**src/rtl/rv32i_pkg.sv**
```systemverilog
// Shared RV32I core definitions used by the fetch stage: reset vector,
// fetch entry layout, fetch modes and PC arithmetic.
package rv32i_pkg;

    localparam logic [31:0] RESET_PC_DEFAULT = 32'h0000_0000;
    localparam logic [31:0] INSTR_NOP        = 32'h0000_0013;

    typedef struct packed {
        logic [31:0] pc;
        logic [31:0] instr;
        logic        err;
        logic        misaligned;
    } fetch_entry_t;

    typedef enum logic {
        MODE_RUN  = 1'b0,
        MODE_HALT = 1'b1
    } fetch_mode_e;

    // Sequential PC; 32'hFFFF_FFFC wraps to 0 by plain modular addition.
    function automatic logic [31:0] pc_plus4(input logic [31:0] pc);
        return pc + 32'd4;
    endfunction

endpackage

```
**src/rtl/fetch_fifo.sv**
```systemverilog
// Synchronous FIFO of fetch entries with flush. The head is read straight
// from the slot registers, so a push is visible at the output the next cycle.
module fetch_fifo
    import rv32i_pkg::*;
#(
    parameter int DEPTH = 2,
    localparam int AW = (DEPTH > 1) ? $clog2(DEPTH) : 1,
    localparam int CW = $clog2(DEPTH + 1)
) (
    input  logic          clk,
    input  logic          rst,
    input  logic          push,
    input  fetch_entry_t  push_entry,
    input  logic          pop,
    input  logic          flush,
    output logic          head_valid,
    output fetch_entry_t  head_entry,
    output logic [CW-1:0] occupancy
);

    fetch_entry_t  slots [DEPTH];
    logic [AW-1:0] rd_ptr_reg;
    logic [AW-1:0] wr_ptr_reg;
    logic [CW-1:0] count_reg;
    logic [AW-1:0] wr_idx;
    logic          do_pop;

    function automatic logic [AW-1:0] ptr_inc(input logic [AW-1:0] p);
        return (p == AW'(DEPTH - 1)) ? '0 : p + AW'(1);
    endfunction

    // A push that coincides with a flush restarts the buffer at slot 0.
    assign wr_idx = flush ? '0 : wr_ptr_reg;
    assign do_pop = pop && (count_reg != '0) && !flush;

    generate
        for (genvar gi = 0; gi < DEPTH; gi++) begin : g_slot
            fetch_entry_t slot_reg;

            always_ff @(posedge clk) begin
                if (rst) begin
                    slot_reg <= '0;
                end else if (push && (wr_idx == AW'(gi))) begin
                    slot_reg <= push_entry;
                end
            end

            assign slots[gi] = slot_reg;
        end
    endgenerate

    always_ff @(posedge clk) begin
        if (rst) begin
            rd_ptr_reg <= '0;
            wr_ptr_reg <= '0;
            count_reg  <= '0;
        end else if (flush) begin
            rd_ptr_reg <= '0;
            wr_ptr_reg <= push ? AW'(1) : '0;
            count_reg  <= push ? CW'(1) : '0;
        end else begin
            if (push) begin
                wr_ptr_reg <= ptr_inc(wr_ptr_reg);
            end
            if (do_pop) begin
                rd_ptr_reg <= ptr_inc(rd_ptr_reg);
            end
            count_reg <= count_reg + CW'(push) - CW'(do_pop);
        end
    end

    assign head_valid = (count_reg != '0);
    assign head_entry = slots[rd_ptr_reg];
    assign occupancy  = count_reg;

    // The request credit scheme upstream must make this unreachable.
    overflow_a: assert property (@(posedge clk) disable iff (rst)
        !(push && !flush && !do_pop && (count_reg == CW'(DEPTH))));

endmodule

```
**src/rtl/instr_fetch.sv**
```systemverilog
// RV32I instruction fetch: PC, credit-limited in-order memory requests,
// redirect/flush handling and in-band fault reporting to decode.
module instr_fetch
    import rv32i_pkg::*;
#(
    parameter logic [31:0] RESET_PC   = RESET_PC_DEFAULT,
    parameter int          FIFO_DEPTH = 2
) (
    input  logic        clk,
    input  logic        rst,
    output logic        imem_req_valid,
    input  logic        imem_req_ready,
    output logic [31:0] imem_req_addr,
    input  logic        imem_rsp_valid,
    input  logic [31:0] imem_rsp_data,
    input  logic        imem_rsp_err,
    input  logic        redirect_valid,
    input  logic [31:0] redirect_pc,
    output logic        fetch_valid,
    input  logic        fetch_ready,
    output logic [31:0] fetch_instr,
    output logic [31:0] fetch_pc,
    output logic        fetch_err,
    output logic        fetch_misaligned
);

    localparam int CW = $clog2(FIFO_DEPTH + 1);

    logic [31:0]   pc_reg, pc_next;
    logic [CW-1:0] outstanding_reg, outstanding_next;
    logic [CW-1:0] drop_reg, drop_next;
    fetch_mode_e   mode_reg, mode_next;

    logic          pop;
    logic          req_fire;
    logic [CW:0]   credit_used;
    logic [31:0]   rsp_pc;
    logic          fifo_push;
    logic          fifo_flush;
    fetch_entry_t  push_entry;
    fetch_entry_t  head_entry;
    logic          head_valid;
    logic [CW-1:0] occupancy;

    assign pop = head_valid && fetch_ready;

    // Buffered entries plus in-flight requests must fit in the FIFO.
    assign credit_used = (CW+1)'(outstanding_reg) + (CW+1)'(occupancy) - (CW+1)'(pop);

    assign imem_req_valid = !rst && (mode_reg == MODE_RUN) && !redirect_valid
                            && (credit_used < (CW+1)'(FIFO_DEPTH));
    assign imem_req_addr  = pc_reg;
    assign req_fire       = imem_req_valid && imem_req_ready;

    // Once drop reaches zero every outstanding request was issued
    // back-to-back since the last redirect, ending at pc_reg - 4, so the
    // oldest one sits outstanding_reg words behind pc_reg.
    assign rsp_pc = pc_reg - (32'(outstanding_reg) << 2);

    always_comb begin
        outstanding_next = outstanding_reg + CW'(req_fire) - CW'(imem_rsp_valid);
        drop_next        = drop_reg;
        pc_next          = req_fire ? pc_plus4(pc_reg) : pc_reg;
        mode_next        = mode_reg;
        fifo_push        = 1'b0;
        fifo_flush       = 1'b0;
        push_entry       = '0;

        if (imem_rsp_valid && (drop_reg != '0)) begin
            drop_next = drop_reg - CW'(1);
        end

        if (redirect_valid) begin
            // Everything still in flight, bar a response landing now, is stale.
            fifo_flush = 1'b1;
            drop_next  = outstanding_next;
            pc_next    = redirect_pc;
            mode_next  = MODE_RUN;
            if (redirect_pc[1:0] != 2'b00) begin
                fifo_push             = 1'b1;
                push_entry.pc         = redirect_pc;
                push_entry.misaligned = 1'b1;
                mode_next             = MODE_HALT;
            end
        end else if (imem_rsp_valid && (drop_reg == '0)) begin
            fifo_push        = 1'b1;
            push_entry.pc    = rsp_pc;
            push_entry.instr = imem_rsp_err ? '0 : imem_rsp_data;
            push_entry.err   = imem_rsp_err;
            if (imem_rsp_err) begin
                mode_next = MODE_HALT;
                drop_next = outstanding_next;
            end
        end
    end

    always_ff @(posedge clk) begin
        if (rst) begin
            pc_reg          <= RESET_PC;
            outstanding_reg <= '0;
            drop_reg        <= '0;
            mode_reg        <= MODE_RUN;
        end else begin
            pc_reg          <= pc_next;
            outstanding_reg <= outstanding_next;
            drop_reg        <= drop_next;
            mode_reg        <= mode_next;
        end
    end

    fetch_fifo #(
        .DEPTH (FIFO_DEPTH)
    ) u_fifo (
        .clk        (clk),
        .rst        (rst),
        .push       (fifo_push),
        .push_entry (push_entry),
        .pop        (pop),
        .flush      (fifo_flush),
        .head_valid (head_valid),
        .head_entry (head_entry),
        .occupancy  (occupancy)
    );

    assign fetch_valid      = head_valid;
    assign fetch_instr      = head_entry.instr;
    assign fetch_pc         = head_entry.pc;
    assign fetch_err        = head_valid && head_entry.err;
    assign fetch_misaligned = head_valid && head_entry.misaligned;

endmodule

```
**config.mk**
```make
export PLATFORM = asap7
export DESIGN_NAME = instr_fetch
export DESIGN_NICKNAME = d
export VERILOG_FILES = /design/src/rtl/rv32i_pkg.sv /design/src/rtl/fetch_fifo.sv /design/src/rtl/instr_fetch.sv
export SDC_FILE = /design/constraint.sdc
export NUM_CORES = 1
export LEC_CHECK = 0
export BUFFER_PORTS_ARGS = -buffer_cell BUFx2_ASAP7_75t_R
export CAP_MARGIN = 30
export CORE_AREA = 0.8 0.8 19.6 19.8
export CORNER = TC
export DETAILED_ROUTE_END_ITERATION = 6
export DIE_AREA = 0 0 20.4 20.6
export GPL_TIMING_DRIVEN = 0
export MAX_ROUTING_LAYER = M5
export SYNTH_ARGS = -nofsm -noshare
export SYNTH_HDL_FRONTEND = slang
export SYNTH_SLANG_ARGS = --single-unit
```
**constraint.sdc**
```tcl
# times in ps, capacitances in fF
create_clock -name clk -period 415 [get_ports clk]
set_input_delay 20.75 -clock clk [delete_from_list [all_inputs] [get_ports clk]]
set_output_delay 20.75 -clock clk [all_outputs]
set_load 10 [all_outputs]
```
==> impl_metrics.sql, run 1 <==
INSERT INTO impl_metrics (metric_group, metric, value, unit) VALUES
('floorplanning', 'core_region', '354', 'sq um'),
('yosys', 'synthesized_flop_and_latch_total', '173', ''),
('global_route', 'globalRouteOverflowTotal', '0', ''),
('power_and_ir_drop', 'vdd_drop_max', '2.55', 'mV'),
('critical_path', 'end_kind', 'flop', ''),
('layout', 'antenna_cells_inserted', '0', ''),
('floorplanning', 'rows', '70', ''),
('yosys', 'synth_xor_xnor_area_share', '3.58', '%'),
('drt', 'firstDrtPassIters', '4', ''),
('job', 'max_cap_violations', '0', ''),
('timing', 'skew', '6.93', 'ps'),
('place', 'io_buffer_count', '168', ''),
('yosys', 'avgSynthCellArea', '0.120', 'sq um'),
('timing', 'maxSlewViolCount', '0', ''),
('global_route', 'grt_start_max_net_pins', '17', ''),
('place', 'place_congestion', '0.641', ''),
('clock_network', 'numCtsBuffers', '17', ''),
('global_route', 'number_of_global_route_vias_before_repair', '11100', ''),
('floorplanning', 'ioPinCount', '171', ''),
('yosys', 'synth.cells.most_frequent', 'OA21x2_ASAP7_75t_R, DFFHQNx1_ASAP7_75t_R, INVx1_ASAP7_75t_R', ''),
('layout', 'layout.cells.non_filler', '1690', ''),
('timing', 'timing.final.hold_violations', '0', ''),
('drt', 'num_vias', '12100', ''),
('drt', 'drt-wirelength-per-cell', '2.34', 'microns'),
('clock_network', 'worstSkewPairLatency', '88', 'ps'),
('timing', 'clock.fmax', '2.48', 'GHz'),
('clock_network', 'cts.sinks', '173', ''),
('timing', 'worst_pin_slew', '80.9', 'ps'),
('timing', 'finalCriticalPeriod', '403', 'ps'),
('clock_network', 'clock_tree_from_tritoncts', 'done', ''),
('power_and_ir_drop', 'fin_total_pwr', '0.00138', 'W'),
('layout', 'area_delta_synth_final', '26.0', '%'),
('timing', 'unrepaired_setup_endpoints_after_global_routing', 'no', ''),
('status', 'status', 'finished, final reports clean', ''),
('critical_path', 'cpPeakStageDelay', '81', 'ps'),
('layout', 'ff_latch_area', '50.4', 'sq um'),
('yosys', 'sequential_cell_area_fraction_in_the_yosys_report', '36.1', '%'),
('critical_path', 'slowest_stage', 'DFFHQNx1_ASAP7_75t_R', ''),
('yosys', 'synth.distinct_cells', '37', ''),
('yosys', 'synthArstFlopShare', '0', '%'),
('critical_path', 'crit_top_cell', 'OR4x1_ASAP7_75t_R', ''),
('floorplanning', 'floorplan.die.width', '20.4', 'microns'),
('global_route', 'gr-usage-all-layers', '14.6', '%'),
('yosys', 'yosys-top-cells-area', 'DFFHQNx1_ASAP7_75t_R, OA21x2_ASAP7_75t_R, NAND2x1_ASAP7_75t_R, AO32x1_ASAP7_75t_R, BUFx2_ASAP7_75t_R', ''),
('layout', 'drive_above_1_share', '50.5', '%'),
('critical_path', 'cp.required', '497', 'ps'),
('drt', 'first_iter_violations', '254', ''),
('drt', 'wirelength_routed', '3960', 'microns'),
('layout', 'finalNetCount', '1610', ''),
('power_and_ir_drop', 'p_per_area', '7810', 'nW/um^2'),
('yosys', 'synth-compound-area-share', '28.6', '%'),
('yosys', 'yosysMostFrequentCell', 'OA21x2_ASAP7_75t_R', ''),
('drt', 'final_antenna_net_count', '0', ''),
('timing', 'setup_viol', '0', ''),
('critical_path', 'timing.critical_path.arrival', '485', 'ps'),
('clock_network', 'cts_root_buf', 'BUFx4_ASAP7_75t_R', ''),
('critical_path', 'timing.setup.critical_path_class', 'reg -> reg', ''),
('yosys', 'synthDominantCellAreaShare', '36.1', '%'),
('critical_path', 'worstSetupStartpointType', 'flop', ''),
('timing', 'worst_slew_margin_rel', '74.7', '%'),
('timing', 'finalCritPeriodShare', '97.0', '%'),
('drt', 'drt_drc_violations_left', '0', ''),
('critical_path', 'timing.critical_path.fanout_max', '10', ''),
('layout', 'multi_input_gate_area', '74.6', 'sq um'),
('place', 'detailed_placer_s_ending_hpwl', '2840', 'microns'),
('yosys', 'synthCells', '1161', ''),
('yosys', 'synthesis.nets', '1233', ''),
('yosys', 'largest_family_of_logic_cells_by_synthesized_area', 'compound AO/OA/AOI/OAI gates', ''),
('clock_network', 'clk_pin_slew_worst_paths', '21', 'ps'),
('power_and_ir_drop', 'power.leakage', '168', 'nW'),
('yosys', 'synth_warnings', '1', '');
[timing repair]
| item | CTS | global route |
|---|---|---|
| hold buffers | 185 | 2 |
| setup buffers | 1 | 2 |
| gates resized for setup | 1 | 4 |
| endpoints found under the setup margin | 7 | 8 |
| hold endpoints to repair | 151 | 2 |
| pin swaps | 0 | 1 |
[logic make-up (layout without fill, tap and decap cells)]
| kind of cell | count (synthesis) | count (layout) |
|---|---|---|
| compound gates | 366 | 366 |
| xor+xnor | 31 | 31 |
| fa+ha+maj | 1 | 1 |
| buf+inv | 269 | 658 |
| flops | 173 | 173 |
| simple gates | 321 | 321 |
[placed cells by master, fill, tap and decap left out, types with 16 or more instances in the layout]
cell type | netlist | final
BUFx2_ASAP7_75t_R | 102 | 456
OA21x2_ASAP7_75t_R | 180 | 180
DFFHQNx1_ASAP7_75t_R | 173 | 173
INVx1_ASAP7_75t_R | 164 | 164
NAND2x1_ASAP7_75t_R | 106 | 106
AO32x1_ASAP7_75t_R | 65 | 65
NOR2x1_ASAP7_75t_R | 57 | 57
OR3x1_ASAP7_75t_R | 51 | 51
AO21x1_ASAP7_75t_R | 36 | 36
OA211x2_ASAP7_75t_R | 35 | 35
AND2x2_ASAP7_75t_R | 28 | 28
AND3x1_ASAP7_75t_R | 28 | 28
XNOR2x2_ASAP7_75t_R | 27 | 27
AOI21x1_ASAP7_75t_R | 21 | 21
BUFx10_ASAP7_75t_R | 0 | 17
AND4x1_ASAP7_75t_R | 18 | 16
[tightest hold or removal path: stages]
cell and delay (ps):
BUFx2_ASAP7_75t_R 15, BUFx2_ASAP7_75t_R 17, BUFx2_ASAP7_75t_R 18, AO32x1_ASAP7_75t_R 19, BUFx2_ASAP7_75t_R 18
[per-stage QoR]
stage                     setup WS (ps)  utilization, %  instance area (sq um)  setup TNS (ps)
after floorplan                    15.0               -                    140               0
after global placement            -16.4            44.1                    156           -51.8
after detailed placement          -17.8            44.1                    156           -57.9
final                              12.4            49.7                    176               0
after CTS                         0.824            49.6                    176               0
after global routing               2.47            49.7                    176               0
[layer usage]
layer  wire length (microns)  GRT usage, %  up-vias
M7                         0             -        -
M6                         0             -        0
M5                        91          2.27        0
M4                       358          2.26      121
M3                      1860          22.2      727
M2                      1650          27.9     6575
M1                         -             -     4708
[final cells by class]
cell class | instances | area share (%)
plain buffers | 105 | 4.48
inverters | 164 | 4.07
clock inverters | 8 | 0.571
multi-input cells | 719 | 42.4
flip-flops and latches | 173 | 28.6
repair buffers | 358 | 14.8
well taps | 140 | 2.32
clock buffers | 23 | 2.72
[path summary, 6_finish.rpt]
kind / startpoint / to / slack [ps] / cells after the start
max: imem_req_addr[3] / imem_req_addr[31] / 12 / 8
min: imem_rsp_data[7] / u_fifo.g_slot[1].slot_reg[9] / 4 / 5
max reg2reg: imem_req_addr[3] / imem_req_addr[31] / 12 / 8
min reg2reg: u_fifo.g_slot[0].slot_reg[46] / u_fifo.g_slot[0].slot_reg[46] / 55 / 1
[where the power goes]
group	total [W]	switching, W	internal (W)
Clock	0.000454	0.000203	0.000251
Sequential	0.000545	0.0000177	0.000527
Combinational	0.000378	0.000222	0.000156
Note: power is estimated with default switching activity, not from simulation.
==> run 2, diff against run 1 <==
--- a/config.mk
+++ b/config.mk
@@ -13,6 +13,7 @@
 export DIE_AREA = 0 0 20.4 20.6
 export GPL_TIMING_DRIVEN = 0
 export MAX_ROUTING_LAYER = M5
+export RECOVER_POWER = 50
 export SYNTH_ARGS = -nofsm -noshare
 export SYNTH_HDL_FRONTEND = slang
 export SYNTH_SLANG_ARGS = --single-unit
==> run 2 against run 1 <==
Register-to-register slack is essentially flat; largest cell class unchanged; non-clock buffer count is the same; critical path type unchanged; die area is the same; via count is essentially flat; combinational power is essentially flat; clock-buffer cell count is the same; flip-flop and latch count is the same; first-iteration DRC count shrank 2.8%; worst setup slack is essentially flat; sequential power is essentially flat; wire length is essentially flat; design area is essentially flat.
==> impl_metrics.sql, run 2 (synthesis results as in run 1) <==
INSERT INTO impl_metrics (metric_group, metric, value, unit) VALUES
('drt', 'drt-wirelength-per-cell', '2.34', 'microns'),
('critical_path', 'worstPathCellList', 'OR4x1 > OR5x1 > BUFx6f > OR3x2 > OR4x1 > XNOR2x1 > AO32x1 > BUFx2', ''),
('place', 'detailed_placer_s_ending_hpwl', '2840', 'microns'),
('global_route', 'grt_first_pass_wirelength', '5930', 'microns'),
('global_route', 'gr-usage-all-layers', '14.6', '%'),
('floorplanning', 'fp.dieH', '20.6', 'microns'),
('floorplanning', 'initial_utilization', '39.5', '%'),
('job', 'max_cap_violations', '0', ''),
('power_and_ir_drop', 'p_per_area', '7810', 'nW/um^2'),
('critical_path', 'timing.critical_path.arrival', '485', 'ps'),
('timing', 'finalWorstSetupSlack', '12.4', 'ps'),
('critical_path', 'critPathBufInv', '2', ''),
('layout', 'most_common_library_cell_in_the_layout_ignoring_fill_and_taps', 'BUFx2_ASAP7_75t_R', ''),
('place', 'io_buffer_count', '168', ''),
('drt', 'num_vias', '12100', ''),
('critical_path', 'timing.setup.critical_path_class', 'reg -> reg', ''),
('timing', 'worst_slew_margin_rel', '74.7', '%'),
('floorplanning', 'floorplan.die.width', '20.4', 'microns'),
('drt', 'drt_drc_violations_left', '0', ''),
('status', 'status', 'finished, final reports clean', ''),
('timing', 'finalCritPeriodShare', '97.0', '%'),
('layout', 'antenna_cells_inserted', '0', ''),
('timing', 'maxSlewViolCount', '0', ''),
('floorplanning', 'die-area', '420', 'sq um'),
('clock_network', 'worstSkewPairLatency', '88', 'ps'),
('place', 'dpl_worst_slack', '-17.8', 'ps'),
('clock_network', 'numCtsBuffers', '17', ''),
('floorplanning', 'rows', '70', ''),
('clock_network', 'cts_root_buf', 'BUFx4_ASAP7_75t_R', ''),
('clock_network', 'clock_tree_from_tritoncts', 'done', ''),
('drt', 'first_iter_violations', '247', ''),
('critical_path', 'timing.critical_path.fanout_max', '10', ''),
('clock_network', 'cts.sinks', '173', ''),
('power_and_ir_drop', 'power.leakage', '168', 'nW'),
('timing', 'unrepaired_setup_endpoints_after_global_routing', 'no', ''),
('layout', 'area_delta_synth_final', '25.9', '%'),
('place', 'place_congestion', '0.641', ''),
('layout', 'drive_above_1_share', '50.5', '%'),
('timing', 'skew', '6.93', 'ps'),
('timing', 'clock.fmax', '2.48', 'GHz'),
('timing', 'setup_viol', '0', ''),
('layout', 'layout.cells.most_common_list', 'BUFx2_ASAP7_75t_R, OA21x2_ASAP7_75t_R, DFFHQNx1_ASAP7_75t_R', ''),
('clock_network', 'clk_pin_slew_worst_paths', '21', 'ps'),
('critical_path', 'critical-path-top-delay-family', 'simple AND/OR/NAND/NOR gates', ''),
('global_route', 'grt_start_max_net_pins', '17', ''),
('critical_path', 'crit_top_cell', 'OR4x1_ASAP7_75t_R', ''),
('drt', 'firstDrtPassIters', '4', ''),
('critical_path', 'cp.required', '497', 'ps'),
('drt', 'wirelength_routed', '3960', 'microns'),
('clock_network', 'cts.htree.levels', '4', ''),
('critical_path', 'end_kind', 'flop', ''),
('floorplanning', 'ioPinCount', '171', ''),
('timing', 'timing.final.hold_violations', '0', ''),
('critical_path', 'worstSetupStartpointType', 'flop', ''),
('floorplanning', 'core_region', '354', 'sq um'),
('power_and_ir_drop', 'vdd_drop_max', '2.55', 'mV'),
('drt', 'routed_via_density', '7.18', ''),
('layout', 'finalNetCount', '1610', ''),
('critical_path', 'slowest_stage', 'DFFHQNx1_ASAP7_75t_R', ''),
('timing', 'totalNegativeSetupSlack', '0', 'ps'),
('layout', 'largest_register_ff_count', '132', ''),
('critical_path', 'cpPeakStageDelay', '81', 'ps'),
('timing', 'worst_pin_slew', '81.0', 'ps'),
('global_route', 'globalRouteOverflowTotal', '0', ''),
('hold_path', 'worstHoldPathType', 'in -> reg', ''),
('clock_network', 'max-clock-path-buffers', '2', ''),
('drt', 'final_antenna_net_count', '0', ''),
('timing', 'finalCriticalPeriod', '403', 'ps'),
('global_route', 'number_of_global_route_vias_before_repair', '11100', '');
-- run 2: cell count changes in the layout (fill, tap and decap cells not counted) --
cell / previous run / this run
BUFx2_ASAP7_75t_R: 456 / 459
BUFx3_ASAP7_75t_R: 4 / 2
BUFx6f_ASAP7_75t_R: 3 / 2
-- run 2: repair_timing --
action | CTS | global route
setup endpoints to repair | 7 | 8
endpoints found under the hold margin | 151 | 2
hold buffers | 185 | 2
pin swaps | 0 | 1
setup buffers | 1 | 2
resized for setup | 1 | 4
-- run 2: routing by layer --
| layer | track usage (%) | vias up | routed length [microns] |
|---|---|---|---|
| M3 | 22.2 | 727 | 1860 |
| M2 | 27.9 | 6577 | 1650 |
| M5 | 2.27 | 0 | 91 |
| M1 | - | 4708 | - |
| M4 | 2.26 | 121 | 356 |
| M6 | - | 0 | 0 |
| M7 | - | - | 0 |
-- run 2: power by group --
group | switching (W) | total, W | internal (W) | leakage (nW)
logic | 0.000222 | 0.000377 | 0.000155 | 121
registers | 0.0000176 | 0.000545 | 0.000527 | 38.4
clock network | 0.000203 | 0.000454 | 0.000251 | 8.17
total | 0.000443 | 0.00138 | 0.000933 | 168
-- run 2: final timing paths --
kind	from	end	slack (ps)	cells past startpoint
worst min-delay path	imem_rsp_data[7]	u_fifo.g_slot[1].slot_reg[9]	4	5
worst max register to register	imem_req_addr[3]	imem_req_addr[31]	12	8
worst min register to register	u_fifo.g_slot[0].slot_reg[46]	u_fifo.g_slot[0].slot_reg[46]	55	1
worst max-delay path	imem_req_addr[3]	imem_req_addr[31]	12	8
-- run 2: per-stage QoR --
stage	cells	hold WS (ps)	total power [W]	instance area, sq um	utilization (%)
floorplan	1161	27.7	0.000836	140	-
detailed placement	1469	46.5	0.000908	156	44.1
finish	1690	3.64	0.00138	176	49.7
CTS	1686	0.445	0.00138	176	49.6
global placement	1469	46.1	0.000908	156	44.1
global route	1690	1.01	0.00141	176	49.7
-- run 2: area by class of cell --
type | instances | area, sq um
Buffer | 105 | 7.81
Clock buffer | 23 | 4.80
Clock inverter | 8 | 1.01
Fill cell | 1996 | 178
Inverter | 164 | 7.17
Multi-Input combinational cell | 719 | 74.6
Sequential cell | 173 | 50.4
Tap cell | 140 | 4.08
Timing Repair Buffer | 358 | 26.1
-- run 2: worst register-to-register path, stage by stage, from the launching register on --
cell	delay, ps
DFFHQNx1_ASAP7_75t_R	81
OR4x1_ASAP7_75t_R	64
OR5x1_ASAP7_75t_R	55
BUFx6f_ASAP7_75t_R	27
OR3x2_ASAP7_75t_R	49
OR4x1_ASAP7_75t_R	47
XNOR2x1_ASAP7_75t_R	23
AO32x1_ASAP7_75t_R	32
BUFx2_ASAP7_75t_R	19
